File: config.mk
export PLATFORM = asap7
export DESIGN_NAME = pc_sequencer
export DESIGN_NICKNAME = d
export VERILOG_FILES = /design/src/rtl/pc_sequencer.sv
export SDC_FILE = /design/constraint.sdc
export NUM_CORES = 1
export LEC_CHECK = 0
export ABC_AREA = 1
export BUFFER_PORTS_ARGS = -buffer_cell BUFx2_ASAP7_75t_R
export CAP_MARGIN = 20
export CELL_PAD_IN_SITES_DETAIL_PLACEMENT = 1
export CELL_PAD_IN_SITES_GLOBAL_PLACEMENT = 1
export CORE_MARGIN = 3
export CORE_UTILIZATION = 38
export CORNER = TC
export DETAILED_ROUTE_END_ITERATION = 7
export PLACE_DENSITY_LB_ADDON = 0.1
export SYNTH_ARGS = -nofsm -noshare
export SYNTH_HDL_FRONTEND = slang
export SYNTH_SLANG_ARGS = --single-unit
File: constraint.sdc
# times in ps, capacitances in fF
create_clock -name Clock -period 300 [get_ports Clock]
set_clock_uncertainty 10 [all_clocks]
set_input_delay 60 -clock Clock [delete_from_list [all_inputs] [get_ports Clock]]
set_output_delay 60 -clock Clock [all_outputs]
set_load 5 [all_outputs]
File: src/rtl/pc_sequencer.sv
// pc_sequencer: next-PC controller for the single-cycle core.
// Owns the program counter, holds it through a short boot window after reset,
// then steps it by PC_STEP or redirects it to jump/branch targets. It also
// handles pipeline stalls with a one-entry pending-redirect buffer, and
// halt/resume. All outputs are registered.
module pc_sequencer #(
  parameter logic [31:0] PC_STEP     = 32'd4,
  parameter int unsigned BOOT_CYCLES = 2
) (
  input  logic        Clock,
  input  logic        Reset,
  input  logic [31:0] startPC,
  input  logic        Stall,
  input  logic        Jump,
  input  logic [31:0] JumpTarget,
  input  logic        BranchTaken,
  input  logic [31:0] BranchTarget,
  input  logic        Halt,
  input  logic        Resume,
  output logic [31:0] PC,
  output logic        PCValid,
  output logic        Halted,
  output logic        RedirectPending,
  output logic        AlignFault
);

  typedef enum logic [1:0] {
    S_BOOT,
    S_RUN,
    S_STALLED,
    S_HALTED
  } state_e;

  localparam logic [3:0] BOOT_LAST = 4'(BOOT_CYCLES - 1);

  state_e      state_q, state_d;
  logic [3:0]  boot_cnt_q, boot_cnt_d;
  logic [31:0] pc_q, pc_d;
  logic        pend_valid_q, pend_valid_d;
  logic [31:0] pend_target_q, pend_target_d;
  logic        align_fault_q, align_fault_d;
  logic        pc_valid_q, pc_valid_d;
  logic        halted_q, halted_d;

  logic        live_redirect;
  logic [31:0] live_target_raw;
  logic [31:0] live_target;
  logic        live_misaligned;

  // Select the live redirect request (Jump wins over Branch) and word-align it
  always_comb begin
    live_redirect   = Jump | BranchTaken;
    live_target_raw = Jump ? JumpTarget : BranchTarget;
    live_target     = {live_target_raw[31:2], 2'b00};
    live_misaligned = (live_target_raw[1:0] != 2'b00);
  end

  // State register
  always_ff @(posedge Clock) begin
    if (Reset) begin
      state_q <= S_BOOT;
    end else begin
      state_q <= state_d;
    end
  end

  // Next-state logic: halt outranks stall; boot exits after BOOT_CYCLES cycles
  always_comb begin
    state_d = state_q;
    case (state_q)
      S_BOOT: begin
        if (boot_cnt_q == BOOT_LAST) state_d = S_RUN;
      end
      S_RUN, S_STALLED: begin
        if (Halt)       state_d = S_HALTED;
        else if (Stall) state_d = S_STALLED;
        else            state_d = S_RUN;
      end
      S_HALTED: begin
        if (Resume && !Halt) state_d = S_RUN;
      end
      default: state_d = S_BOOT;
    endcase
  end

  // Datapath: PC update, pending-redirect buffer, boot counter, sticky fault
  always_comb begin
    pc_d          = pc_q;
    boot_cnt_d    = boot_cnt_q;
    pend_valid_d  = pend_valid_q;
    pend_target_d = pend_target_q;
    align_fault_d = align_fault_q;
    case (state_q)
      S_BOOT: begin
        boot_cnt_d = boot_cnt_q + 4'd1;
      end
      S_RUN: begin
        if (Halt) begin
          // redirects arriving with Halt are dropped
        end else if (Stall) begin
          if (live_redirect) begin
            pend_valid_d  = 1'b1;
            pend_target_d = live_target;
            align_fault_d = align_fault_q | live_misaligned;
          end
        end else if (live_redirect) begin
          pc_d          = live_target;
          align_fault_d = align_fault_q | live_misaligned;
        end else begin
          pc_d = pc_q + PC_STEP;
        end
      end
      S_STALLED: begin
        if (Halt) begin
          // keep any pending redirect for after resume
        end else if (Stall) begin
          // oldest redirect wins; later ones are ignored while one is held
          if (!pend_valid_q && live_redirect) begin
            pend_valid_d  = 1'b1;
            pend_target_d = live_target;
            align_fault_d = align_fault_q | live_misaligned;
          end
        end else begin
          pend_valid_d = 1'b0;
          if (pend_valid_q) begin
            pc_d = pend_target_q;
          end else if (live_redirect) begin
            pc_d          = live_target;
            align_fault_d = align_fault_q | live_misaligned;
          end else begin
            pc_d = pc_q + PC_STEP;
          end
        end
      end
      S_HALTED: begin
        // resume refetches the held PC unless a redirect was parked
        if (Resume && !Halt && pend_valid_q) begin
          pc_d         = pend_target_q;
          pend_valid_d = 1'b0;
        end
      end
      default: ;
    endcase
  end

  // Output decode from the next state so status outputs come straight off flops
  always_comb begin
    pc_valid_d = (state_d == S_RUN) || (state_d == S_STALLED);
    halted_d   = (state_d == S_HALTED);
  end

  // Datapath and output registers
  always_ff @(posedge Clock) begin
    if (Reset) begin
      pc_q          <= startPC;
      boot_cnt_q    <= '0;
      pend_valid_q  <= 1'b0;
      pend_target_q <= '0;
      align_fault_q <= 1'b0;
      pc_valid_q    <= 1'b0;
      halted_q      <= 1'b0;
    end else begin
      pc_q          <= pc_d;
      boot_cnt_q    <= boot_cnt_d;
      pend_valid_q  <= pend_valid_d;
      pend_target_q <= pend_target_d;
      align_fault_q <= align_fault_d;
      pc_valid_q    <= pc_valid_d;
      halted_q      <= halted_d;
    end
  end

  assign PC              = pc_q;
  assign PCValid         = pc_valid_q;
  assign Halted          = halted_q;
  assign RedirectPending = pend_valid_q;
  assign AlignFault      = align_fault_q;

endmodule

==> impl.org, run 1 <==
** Placed design
- Routability-driven placement finished with a final weighted congestion of ~0.58.
- Worst slack at placement :: -10.1 ps
- After legalization and detailed placement, the total HPWL measured 1.91 mm.
- Number of buffer cells added on primary ports :: 138
- Standard cell area after detailed placement :: 90.0 µm²
- Including well taps, the total number of placed cells is 905.

** Synthesis
- Post-synthesis instance total :: 666
- Most common cell in the synthesized netlist :: NAND2x1
- Of all cell types, the one taking the most synthesized area is DFFHQNx1.
- Synthesis produced a netlist with a net count of 769.
- In the synthesized netlist the dominant register cell turns out to be DFFHQNx1.
- The top cell type by area accounts for 27.6% of the synthesized area.
- Count of cell types in the netlist :: 36
- The average instance in the mapped netlist occupies 0.114 µm².
- Sequential cells were found to cover 27.6% of the synthesized design area.
- Main area contributors after synthesis :: DFFHQNx1, NAND2x1, OAI21x1
- Netlist Area Pre-Place :: 76.2 µm²
- For this run, the number of Yosys warnings is 1.
- Counting flops and latches in the post-synthesis netlist gives 72.
- Leading post-synthesis cells by instance count :: NAND2x1, DFFHQNx1, INVx1
- After synthesis, the share of flip-flops with an asynchronous set or reset is 0%.

** Critical path
- The endpoint identified for the worst register-to-register timing path is PC[5].
- On the worst path, the slowest cell contributes a delay of around 79 ps.
- The critical path in this run is classified as reg -> reg.
- STA classifies the critical path startpoint as a flip-flop.
- Critical register-to-register path startpoint :: state_q[1]
- The worst setup path is captured at a flip-flop.
- Data on the critical path is required at its endpoint by 351 ps.
- Most numerous cell on the critical path :: BUFx12f
- Cells along the critical path :: INVx2 > NAND2x2 > AND2x4 > AO21x1 > AOI21x1 > INVx3 > BUFx12f > BUFx12f > OA21x2 > AO22x2
- Worst R2R Setup Slack :: -2 ps
- In this run the worst path has a maximum fanout of 6.
- Measured in cells, the most critical reg-to-reg path has a length of 10.
- The slowest stage of the critical path belongs to the cell DFFHQNx2.
- CP Data Arrival Time :: about 350 ps

** Clock tree
- After clock tree synthesis, the clock-pin slew on the worst setup and hold paths is 25 ps.
- The tree is rooted in a BUFx4.
- The longest clock path from root to sink contains 2 buffers.
- Clock tree synthesis inserted a total of 9 buffers.
- The H-tree generated during clock tree synthesis spans 3 levels.
- The clock reaches the later pin of the worst-skew pair after about 64 ps.
- TritonCTS built the clock tree.
- Clock net sink count :: 72

** Floorplan
- Number of top-level pins :: 139
- Die H :: 20.2 µm
- In this run the core area contains 51 standard-cell rows.
- Horizontal die dimension :: 20.2 µm
- The initial utilization of the core area, before any placement, comes to between 30% and 40%.
- The floorplan step defined a core boundary enclosing slightly below 200 µm².
- The floorplan step defined a die boundary enclosing between 400 and 500 µm².

** Timing
- Dividing the final minimum period by the clock period gives 101%.
- Once routing completed, OpenROAD measured the worst setup slack at -2.08 ps.
- Setup repair after global routing could not meet its margin everywhere.
- Final hold violation count :: 0
- Minimum period implied by the final worst setup slack :: 302 ps
- Slew @ Worst Pin :: approximately 92 ps
- Final count of pins violating max slew :: 0
- Setup violations remaining at the end of the flow were counted as 2.
- Highest achievable clock rate :: 3310 MHz
- Headroom to the max-slew limit came out at 71.1%.

** Global route
- The first global-routing pass estimated 3.48 mm of wire.
- The via count of the first global-routing pass was 5,959.
- GR Overflow Total :: 0
- For this run, the total global-route usage over all layers was measured as 6.75%.
- Entering global routing, the biggest net connects 43 pins.

** Route
- For this run, the detailed router's first-pass iteration total came to 4.
- The detail route stage leaves a number of antenna-violating nets equal to 0.
- Dividing the detail-routed wire length by the instance count gives 2.59 µm.
- For this run, design rule violations remaining after detail routing come to 0.
- After detailed routing, the number of vias per cell comes to 6.88.
- The routed layout has 6,446 vias.
- Detailed-route wire length :: 2.43 mm
- The detailed router finished its first iteration with 99 violations.

** Power and ir drop
- For this design the ratio of total power to cell area is roughly 19,000 nW/µm².
- Net switching power :: 0.758 mW
- IR analysis of the VDD net gives a maximum drop of 4700 µV.
- Lkg Pwr :: ~81 nW
- Sequential power share :: 31.6%
- Cell internal power dissipation :: 1.04 mW
- Of the total power, the share spent switching nets is 42.3%.
- The share of total power dissipated in the clock network is 12.5%.
- The share of total power dissipated in combinational logic is 55.9%.

** Finish
- From synthesis to final layout, the design area changed by 25.0%.
- Number of non-filler instances in the completed layout :: approximately 940
- The number of antenna diodes in the final layout is 0.
- Fill cell count :: ~1,400
- Final cell utilization of the core :: 49.1%
- At the end of the flow, the number of nets in the layout was 933.
- Of the cells placed in the final design, the portion with a size suffix greater than 1 is ~44%.
- After routing the design area is 95.2 µm².

** Min path
- In this run the worst hold path is classified as in -> reg.
- Worst Hold Launch :: startPC[3]
- Counting instances, the worst hold path has a depth of 3.
- For hold timing, the worst endpoint is PC[3].

** Run status
- Failing checks :: negative setup slack
- The run finished, with violations left.

** Job
- Max-capacitance violation count :: 0
==> layout make-up <==
cell class	instances	area, µm²	area share (%)
Sequential cell	72	21.0	22.1
Timing Repair Buffer	193	17.1	18.0
Clock buffer	13	1.79	1.88
Clock inverter	3	0.219	0.230
Multi-Input combinational cell	478	48.7	51.1
Inverter	76	3.43	3.60
Tap cell	102	2.97	3.12
==> registers in the layout, indices dropped and copies added, names as in the netlist <==
name / flops
boot_cnt_q: 4
RedirectPending: 1
state_q: 2
pend_target_q: 30
Halted: 1
AlignFault: 1
PC: 32
PCValid: 1
==> cell usage in the layout (no fill, tap or decap), types with 4 or more instances in the layout <==
cell and count:
BUFx4f 5, INVx2 5, BUFx2 138, NOR2x1 50, OAI21x1 58, XOR2x2 5, NAND2x2 5, AND2x2 53
BUFx4 9, INVx1 70, BUFx6f 13, AND3x1 15, AOI22x1 6, OA211x2 31, BUFx12f 6, OA21x2 48
AOI21x1 32, NAND2x1 80, INVx3 4, AO21x1 57, BUFx3 30, BUFx10 4, NOR2x2 5, DFFHQNx1 71
OR3x1 7
==> critical path, delay by kind of cell, from the launching register on <==
kind | cells | cell delay [ps]
AO/OA/AOI/OAI | 4 | 94
buffers and inverters | 4 | 75
flip-flops | 1 | 79
AND/OR/NAND/NOR | 2 | 36
==> layer usage <==
metal | part of all wire (%) | wire [µm] | up-vias | global-route usage, %
M7 | 0 | 0 | - | 0
M5 | 5.4 | 132 | 0 | 2.84
M2 | 42 | 1010 | 3467 | 15.8
M6 | 0 | 0 | 0 | 0
M3 | 39 | 949 | 363 | 10.6
M1 | - | - | 2545 | -
M4 | 14 | 336 | 71 | 4.19
==> through the flow <==
| step | hold WS (ps) | setup TNS, ps | power (mW) |
|---|---|---|---|
| 3_5_place_dp | 44.3 | -101 | 1.49 |
| 5_1_grt | 0.103 | -90.9 | 1.86 |
| 4_1_cts | 2.79 | 0 | 1.72 |
| 2_1_floorplan | 41.9 | 0 | 1.28 |
| 6_report | 5.23 | -2.33 | 1.79 |
| 3_3_place_gp | 43.4 | -6.59 | 1.48 |
==> cells by family (layout without fill, tap and decap cells) <==
kind of cell    count (synthesis)  after routing  share of synthesized area [%]
compound gates                247            247                           35.5
xor+xnor                        5              5                           1.05
buf+inv                       116            285                           8.98
flops                          72             72                           27.6
simple gates                  226            226                           26.9
==> repair_timing <==
action | in CTS | in global routing
cloned | 0 | 6
pin swaps | 0 | 20
setup endpoints to repair | 43 | 55
hold buffers | 0 | 0
resized for setup | 2 | 32
setup buffers | 2 | 9
==> worst max path at each step <==
stage	start	endpoint	slack, ps
2_1_floorplan	state_q[0]	PC[12]	3
3_3_place_gp	state_q[0]	PC[1]	-2
3_5_place_dp	state_q[0]	PC[1]	-10
4_1_cts	state_q[1]	PC[1]	0.04
5_1_grt	state_q[1]	PC[5]	-9
6_report	state_q[1]	PC[5]	-2
==> power groups by stage <==
stage / Clock [mW] / Sequential [mW] / Combinational [mW]
after detailed placement: 0 / 0.580 / 0.913
after floorplan: 0 / 0.575 / 0.701
after global routing: 0.236 / 0.574 / 1.05
final: 0.225 / 0.566 / 1.00
after CTS: 0.227 / 0.566 / 0.924
after global placement: 0 / 0.578 / 0.904
No activity file was read; power rests on OpenSTA's default activity.
==> inputs of run 2 (changes only) <==
- REMOVE_ABC_BUFFERS: default -> 1
- SETUP_SLACK_MARGIN: default -> 30.0
==> impl.org, run 2 (synthesis gave the netlist of run 1 again) <==
** Timing
- Setup repair after global routing could not meet its margin everywhere.
- The number of hold violations in the final report came to 0 (unchanged).
- The remaining max-slew budget at the tightest pin is 54.9% (-16 points).
- The number of max-slew violations in the final report was 0 (unchanged).
- Final critical-path share of the clock period :: 101% (+0.22 points)
- The transition time at the pin with the least slew margin came to 144 ps (+51.9 ps).
- The time the final worst path needs with I/O delays and setup was 303 ps (+0.666 ps).
- The highest clock rate came to 3300 MHz (-0.22%).
- Post-route worst setup slack :: -2.75 ps (-0.666 ps)
- Number of failing setup endpoints in the final timing report :: 4 (+2)

** Run status
- Outcome :: complete, but fails checks
- The checks that failed: negative setup slack.

** Clock tree
- The clock insertion delay at the later pin of the skew report is 64 ps (about the same).
- TritonCTS built the clock tree.
- Count of hold buffers inserted by post-cts repair :: 0 (unchanged)
- The H-tree depth came to 3 (unchanged).
- CTS root buffer :: BUFx4
- The post-CTS clock slew at the launch and capture registers of the worst setup and hold paths was 24 ps (about the same).
- The TritonCTS sink count was 72 (unchanged).
- Number of buffers added by the clock tree synthesis step :: 9 (unchanged)
- The buffer depth of the longest clock path came to 2 (unchanged).

** Route
- Length of the first detailed-routing pass in iterations :: 4 (unchanged)
- Drt first-iter violations :: 70 (-29%)
- Total number of vias :: 6,662 (+3.4%)
- Detailed-route wire length :: 2.48 mm (+2.1%)
- Routed len/inst :: 2.52 µm (-2.5%)
- The remaining number of nets flagged by the antenna check after routing is 0 (unchanged).
- The detailed-route vias per instance was 6.79 (-1.3%).
- The number of remaining DRC errors came to 0 (unchanged).

** Global route
- The global route total overflow is 0 (unchanged).
- GR Util M4 :: 3.87% (-0.32 points)
- In this run the most used layer during global routing was M2.
- GRT Resource Usage Total :: 6.97% (+0.22 points)
- The M3 capacity usage during global routing came to 13.2% (+2.6 points).
- The maximum number of pins on one net before global-route repair came to 43 (unchanged).
- The global-route wire length before repair is 3.58 mm (+2.9%).
- The M2 demand-to-capacity share in global routing was 13.8% (-2.0 points).
- Via count of the first global-routing pass :: 6,466 (+8.5%)

** Floorplan
- The floorplan die area came to 406 µm² (unchanged).
- The number of standard-cell rows in the floorplan came to 51 (unchanged).
- Die H :: 20.2 µm (unchanged)
- The I/O pin total is 139 (unchanged).
- Placeable core area :: 194 µm² (unchanged)
- Horizontal die dimension :: 20.2 µm (unchanged)
- The starting density of the core is 39.2% (unchanged).

** Placed design
- The count of input and output buffers was 138 (unchanged).
- The last weighted congestion value of the routability-driven placer is 0.576 (-0.38%).
- Worst slack at placement :: -5.29 ps (+4.77 ps)
- The placed wire-length estimate after detailed placement was 1.85 mm (-3.0%).
- The total placed cells including tap cells came to 913 (+0.88%).

** Critical path
- Critical register-to-register path startpoint :: state_q[1]
- CP Data Arrival Time :: 352 ps (about the same)
- The setup path with the least slack is of type reg -> reg.
- Kind of start point of the critical path :: flip-flop
- CP endpoint kind :: flip-flop
- Data required time at the worst endpoint :: 349 ps (about the same)
- Launch point of the critical path :: state_q[1]
- The critical-path maximum fanout was 8 (+2).

** Finish
- Most used cells in the layout excluding fill and tap cells :: BUFx2, DFFHQNx1, NAND2x1, BUFx3, OAI21x1
- The antenna diode count was 0 (unchanged).
- Commonest non-fill, non-tap cell in the layout :: BUFx2
- The number of nets in the final layout is 977 (+4.7%).
- Share of layout cells above drive strength 1 :: 50.6% (+6.2 points)
- Number of non-filler instances in the completed layout :: 981 (+4.7%)
- Layout Area Growth over Synthesis :: 32.1%
- Number of flip-flops under the largest register name :: 32 (unchanged)
- The number of inserted filler cells in the final layout came to 1,451 (+1.8%).

** Job
- The count of max-cap constraint violations came to 0 (unchanged).

** Power and ir drop
- Maximum ir drop on the vdd rail :: 4040 µV (-14%)
- The leakage power total came to 90.7 nW (+11%).
- The power density normalized to cell area came to 18,700 nW/µm² (-0.81%).

** Min path
- Tightest Hold Check Type :: in -> reg
- Worst Hold Launch :: startPC[12]
run 2: worst paths after layout:
kind	end	slack (ps)	cells past startpoint
setup / recovery	pend_target_q[9]	-3	10
setup reg to reg	pend_target_q[9]	-3	10
hold reg to reg	AlignFault	44	1
hold / removal	PC[12]	5	3
run 2: final cells by class:
cell class | instances | area [µm²] | area share, %
Clock inverter | 2 | 0.146 | 0.145
Timing Repair Buffer | 236 | 21.4 | 21.3
Multi-Input combinational cell | 478 | 49.8 | 49.5
Clock buffer | 14 | 1.46 | 1.45
Tap cell | 102 | 2.97 | 2.96
Sequential cell | 72 | 21.0 | 20.9
Inverter | 76 | 3.70 | 3.68
Timing Repair inverter | 1 | 0.0875 | 0.0869
run 2: per-stage QoR:
stage / total power, mW / hold WS [ps] / instance area, µm² / util [%] / setup TNS (ps)
2_1_floorplan: 1.26 / 41.0 / 72.7 / - / -13866
3_3_place_gp: 1.49 / 43.7 / 90.6 / 46.7 / 0
3_5_place_dp: 1.50 / 44.8 / 90.6 / 46.7 / -33.2
4_1_cts: 1.75 / 2.43 / 95.1 / 49.0 / 0
5_1_grt: 1.95 / 0.179 / 101 / 51.8 / -115
6_report: 1.88 / 5.00 / 101 / 51.8 / -4.79
run 2: per-layer routing:
metal  vias to the layer above  routed length [µm]
M1                        2632                   -
M6                           0                   0
M2                        3625                 896
M3                         311                1130
M5                           0                 161
M4                          94                 284
M7                           -                   0
run 2: worst max-delay path: stages (launching register included):
cell and delay [ps]:
DFFHQNx1 71, INVx2 21, NAND2x2 14, AND2x4 22, BUFx6f 16, OA22x2 29, NAND2x2 22, BUFx6f 23
BUFx12f 19, NAND2x2 9, OA211x2 37
run 2: repair_timing:
action | 4_1_cts | 5_1_grt
gates cloned | 3 | 4
gates resized for setup | 29 | 68
pin swaps | 4 | 31
setup buffers | 20 | 25
setup endpoints to repair | 73 | 83
run 2: power breakdown:
part           switching, mW  internal (mW)
Sequential            0.0942          0.468
Combinational          0.590          0.537
Clock                  0.104         0.0863
Total                  0.788           1.09
==> inputs of run 3 (changes only) <==
- BUFFER_PORTS_ARGS: -buffer_cell BUFx2_ASAP7_75t_R -> default
- CORE_UTILIZATION: 38 -> 44
- DONT_BUFFER_PORTS: default -> 1
==> impl.org, run 3 (synthesis gave the netlist of run 1 again) <==
** Run status
- The run finished with clean final reports.

** Critical path
- Setup CP Type :: reg -> reg
- The critical-path maximum fanout was 14 (+6).
- The number of buffer and inverter stages on the critical path is 2 (-2).
- Worst r2r path cells :: 8 (-2)
- The worst setup path is captured at a flip-flop.
- Data required time at the worst endpoint :: 342 ps (-7 ps)
- CP Data Arrival Time :: 338 ps (-14 ps)
- Kind of start point of the critical path :: flip-flop
- Cell class contributing the biggest share of worst-path delay :: simple AND/OR/NAND/NOR gates
- The cell depth of the worst setup path was 8 (-2).
- Among all stages on the critical path, the largest delay is contributed by DFFHQNx1.
- Cells along the critical path :: INVx2 > NAND2x1 > AND2x4 > AO21x1 > AOI21x1 > BUFx5 > OR3x1 > OAI21x1
- The highest cell delay on the worst timing path came to 66 ps (-4 ps).

** Timing
- The time the final worst path needs with I/O delays and setup was 296 ps (-6.58 ps).
- Final critical-path share of the clock period :: 98.7% (-2.2 points)
- Post-route setup TNS :: 0 ps (+4.79 ps)
- RSZ-0062 raised after global routing :: true
- The total setup violations reported at the end of the flow was 0 (-4).
- The remaining max-slew budget at the tightest pin is 66.6% (+12 points).
- The highest clock rate is 3380 MHz (+2.2%).
- Slew @ Worst Pin :: 107 ps (-37.5 ps)
- Final count of pins violating max slew :: 0 (unchanged)
- Final hold violation count :: 0 (unchanged)
- Post-route worst setup slack :: 3.83 ps (+6.58 ps)

** Power and ir drop
- Maximum ir drop on the vdd rail :: 4380 µV (+8.5%)
- The internal power summed over all cells is 1.04 mW (-4.4%).
- Portion of total power attributed to the clock network :: 13.0% (+2.9 points)
- Net switching power :: 0.782 mW (-0.72%)
- Switching share of power :: 42.8% (+0.92 points)
- The leakage power total came to 82.5 nW (-9.0%).
- Pwr per Cell Area :: 19,900 nW/µm² (+6.7%)
- The part of the total power dissipated in combinational logic was 55.6% (-4.3 points).
- Sequential power share :: 31.4% (+1.5 points)

** Clock tree
- The number of clock buffers inserted by TritonCTS came to 9 (unchanged).
- CTS max path bufs :: 2 (unchanged)
- # H-tree levels :: 3 (unchanged)
- Clock net sink count :: 72 (unchanged)
- The clock insertion delay at the later pin of the skew report was 65 ps (about the same).
- CTS tree :: built
- The post-CTS clock slew at the launch and capture registers of the worst setup and hold paths came to 26 ps (+3 ps).
- CTS root buffer :: BUFx4

** Finish
- Fill cell count :: 1,268 (-13%)
- The multi-input combinational cell area was 50.6 µm² (+1.6%).
- Number of flip-flops under the largest register name :: 32 (unchanged)
- Net count reported at finish :: 847 (-13%)
- Total inserted antenna cells :: 0 (unchanged)
- The utilization of the core after routing is 55.0% (+3.2 points).
- Area occupied by registers :: 21.0 µm² (unchanged)
- Commonest non-fill, non-tap cell in the layout :: DFFHQNx1
- In the layout the commonest cells are DFFHQNx1, INVx1, OAI21x1, AO21x1, AND2x2.
- Share of layout cells above drive strength 1 :: 42.7% (-7.9 points)
- Layout Area Growth over Synthesis :: 20.3%

** Floorplan
- Die H :: 19.2 µm (-5.0%)
- The core box area came to 167 µm² (-14%).
- Starting Density :: 45.7% (+6.5 points)
- The I/O pin total came to 139 (unchanged).
- The floorplan die area came to 367 µm² (-9.7%).
- Cell row count :: 47 (-7.8%)
- The horizontal extent of the die came to 19.2 µm (-5.0%).

** Global route
- GR Overflow Total :: 0 (unchanged)
- GRT Resource Usage Total :: 7.44% (+0.48 points)
- Pin count of the biggest net entering global routing :: 43 (unchanged)
- The via count of the first global-routing pass came to 5,987 (-7.4%).
- Global-route wire length before repair :: 3.38 mm (-5.5%)

** Route
- Routed len/inst :: 2.78 µm (+10%)
- Total number of vias :: 6,083 (-8.7%)
- The detailed-route vias per instance is 7.22 (+6.3%).
- M3 wirelength from detailed routing :: 1.05 mm (-7.0%)
- The amount of wire on M4 after detailed routing is 297 µm (+4.6%).
- The highest metal layer carrying signal wires in the routed design is M5.
- Antenna viol nets, final :: 0 (unchanged)
- The number of remaining DRC errors came to 0 (unchanged).
- Length of the first detailed-routing pass in iterations :: 3 (-1)
- The first-iteration detailed-routing DRC count is 59 (-16%).
- The sum of routed wire segments on M2 came to 823 µm (-8.1%).
- Detailed-route wire length :: 2.35 mm (-5.2%)

** Placed design
- The placed wire-length estimate after detailed placement came to 1.69 mm (-8.7%).
- Number of buffer cells added on primary ports :: 0 (-100%)
- Routability congestion estimate from global placement :: 0.553 (-4.0%)
- The pre-CTS setup slack was 4.80 ps (+10.1 ps).

** Min path
- The number of stages on the worst hold path was 3 (unchanged).
- The min-delay analysis places its worst path in the category in -> reg.

** Job
- The count of max-cap constraint violations was 0 (unchanged).
[run 3: changes by cell type in the layout (fill, tap and decap cells not counted), moves of 9 or more]
cell / previous run / this run
BUFx2: 132 / 34
NAND2x2: 13 / 36
INVx1: 52 / 67
BUFx6f: 26 / 17
NAND2x1: 72 / 49
BUFx3: 71 / 42
INVx2: 22 / 7
[run 3: what timing repair did]
action	4_1_cts	5_1_grt
gates cloned	6	3
gates resized for setup	41	39
pin swaps	30	20
endpoints found under the hold margin	30	5
hold buffers	29	5
setup buffers	14	5
endpoints found under the setup margin	62	69
[run 3: path summary, 6_finish.rpt]
path	start	endpoint	slack, ps
min reg2reg	boot_cnt_q[0]	boot_cnt_q[0]	57
max	state_q[0]	PC[14]	4
min	startPC[31]	PC[31]	4
max reg2reg	state_q[0]	PC[14]	4
[run 3: stage by stage]
| stage | power (mW) | area [µm²] | hold slack, ps | std cells |
|---|---|---|---|---|
| after global routing | 1.89 | 91.6 | 0.564 | 843 |
| after CTS | 1.77 | 88.5 | 0.221 | 830 |
| after global placement | 1.42 | 80.2 | 42.5 | 765 |
| final | 1.83 | 91.6 | 4.40 | 843 |
| after detailed placement | 1.42 | 80.2 | 43.2 | 765 |
| after floorplan | 1.26 | 72.7 | 41.0 | 626 |
[run 3: worst register-to-register path: stages, from the launching register on]
cell	delay (ps)
DFFHQNx1	66
INVx2	14
NAND2x1	25
AND2x4	28
AO21x1	22
AOI21x1	22
BUFx5	42
OR3x1	39
OAI21x1	14
[run 3: power by group through the flow]
stage	registers [mW]	clock network (mW)	logic, mW
2_1_floorplan	0.575	0	0.685
3_3_place_gp	0.574	0	0.842
3_5_place_dp	0.576	0	0.848
4_1_cts	0.566	0.240	0.962
5_1_grt	0.580	0.248	1.06
6_report	0.573	0.237	1.02
[run 3: area by class of cell]
cell class / instances / area share, %
Sequential cell: 72 / 22.9
Clock inverter: 4 / 0.398
Multi-Input combinational cell: 478 / 55.3
Inverter: 76 / 3.80
Timing Repair Buffer: 107 / 12.7
Clock buffer: 12 / 1.93
Tap cell: 94 / 2.99
[run 3: routing by layer]
layer  vias to the layer above  global-route usage [%]
M4                          84                    4.78
M6                           0                       0
M3                         300                    14.4
M7                           -                       0
M5                           0                    3.56
M1                        2373                       -
M2                        3326                    13.8
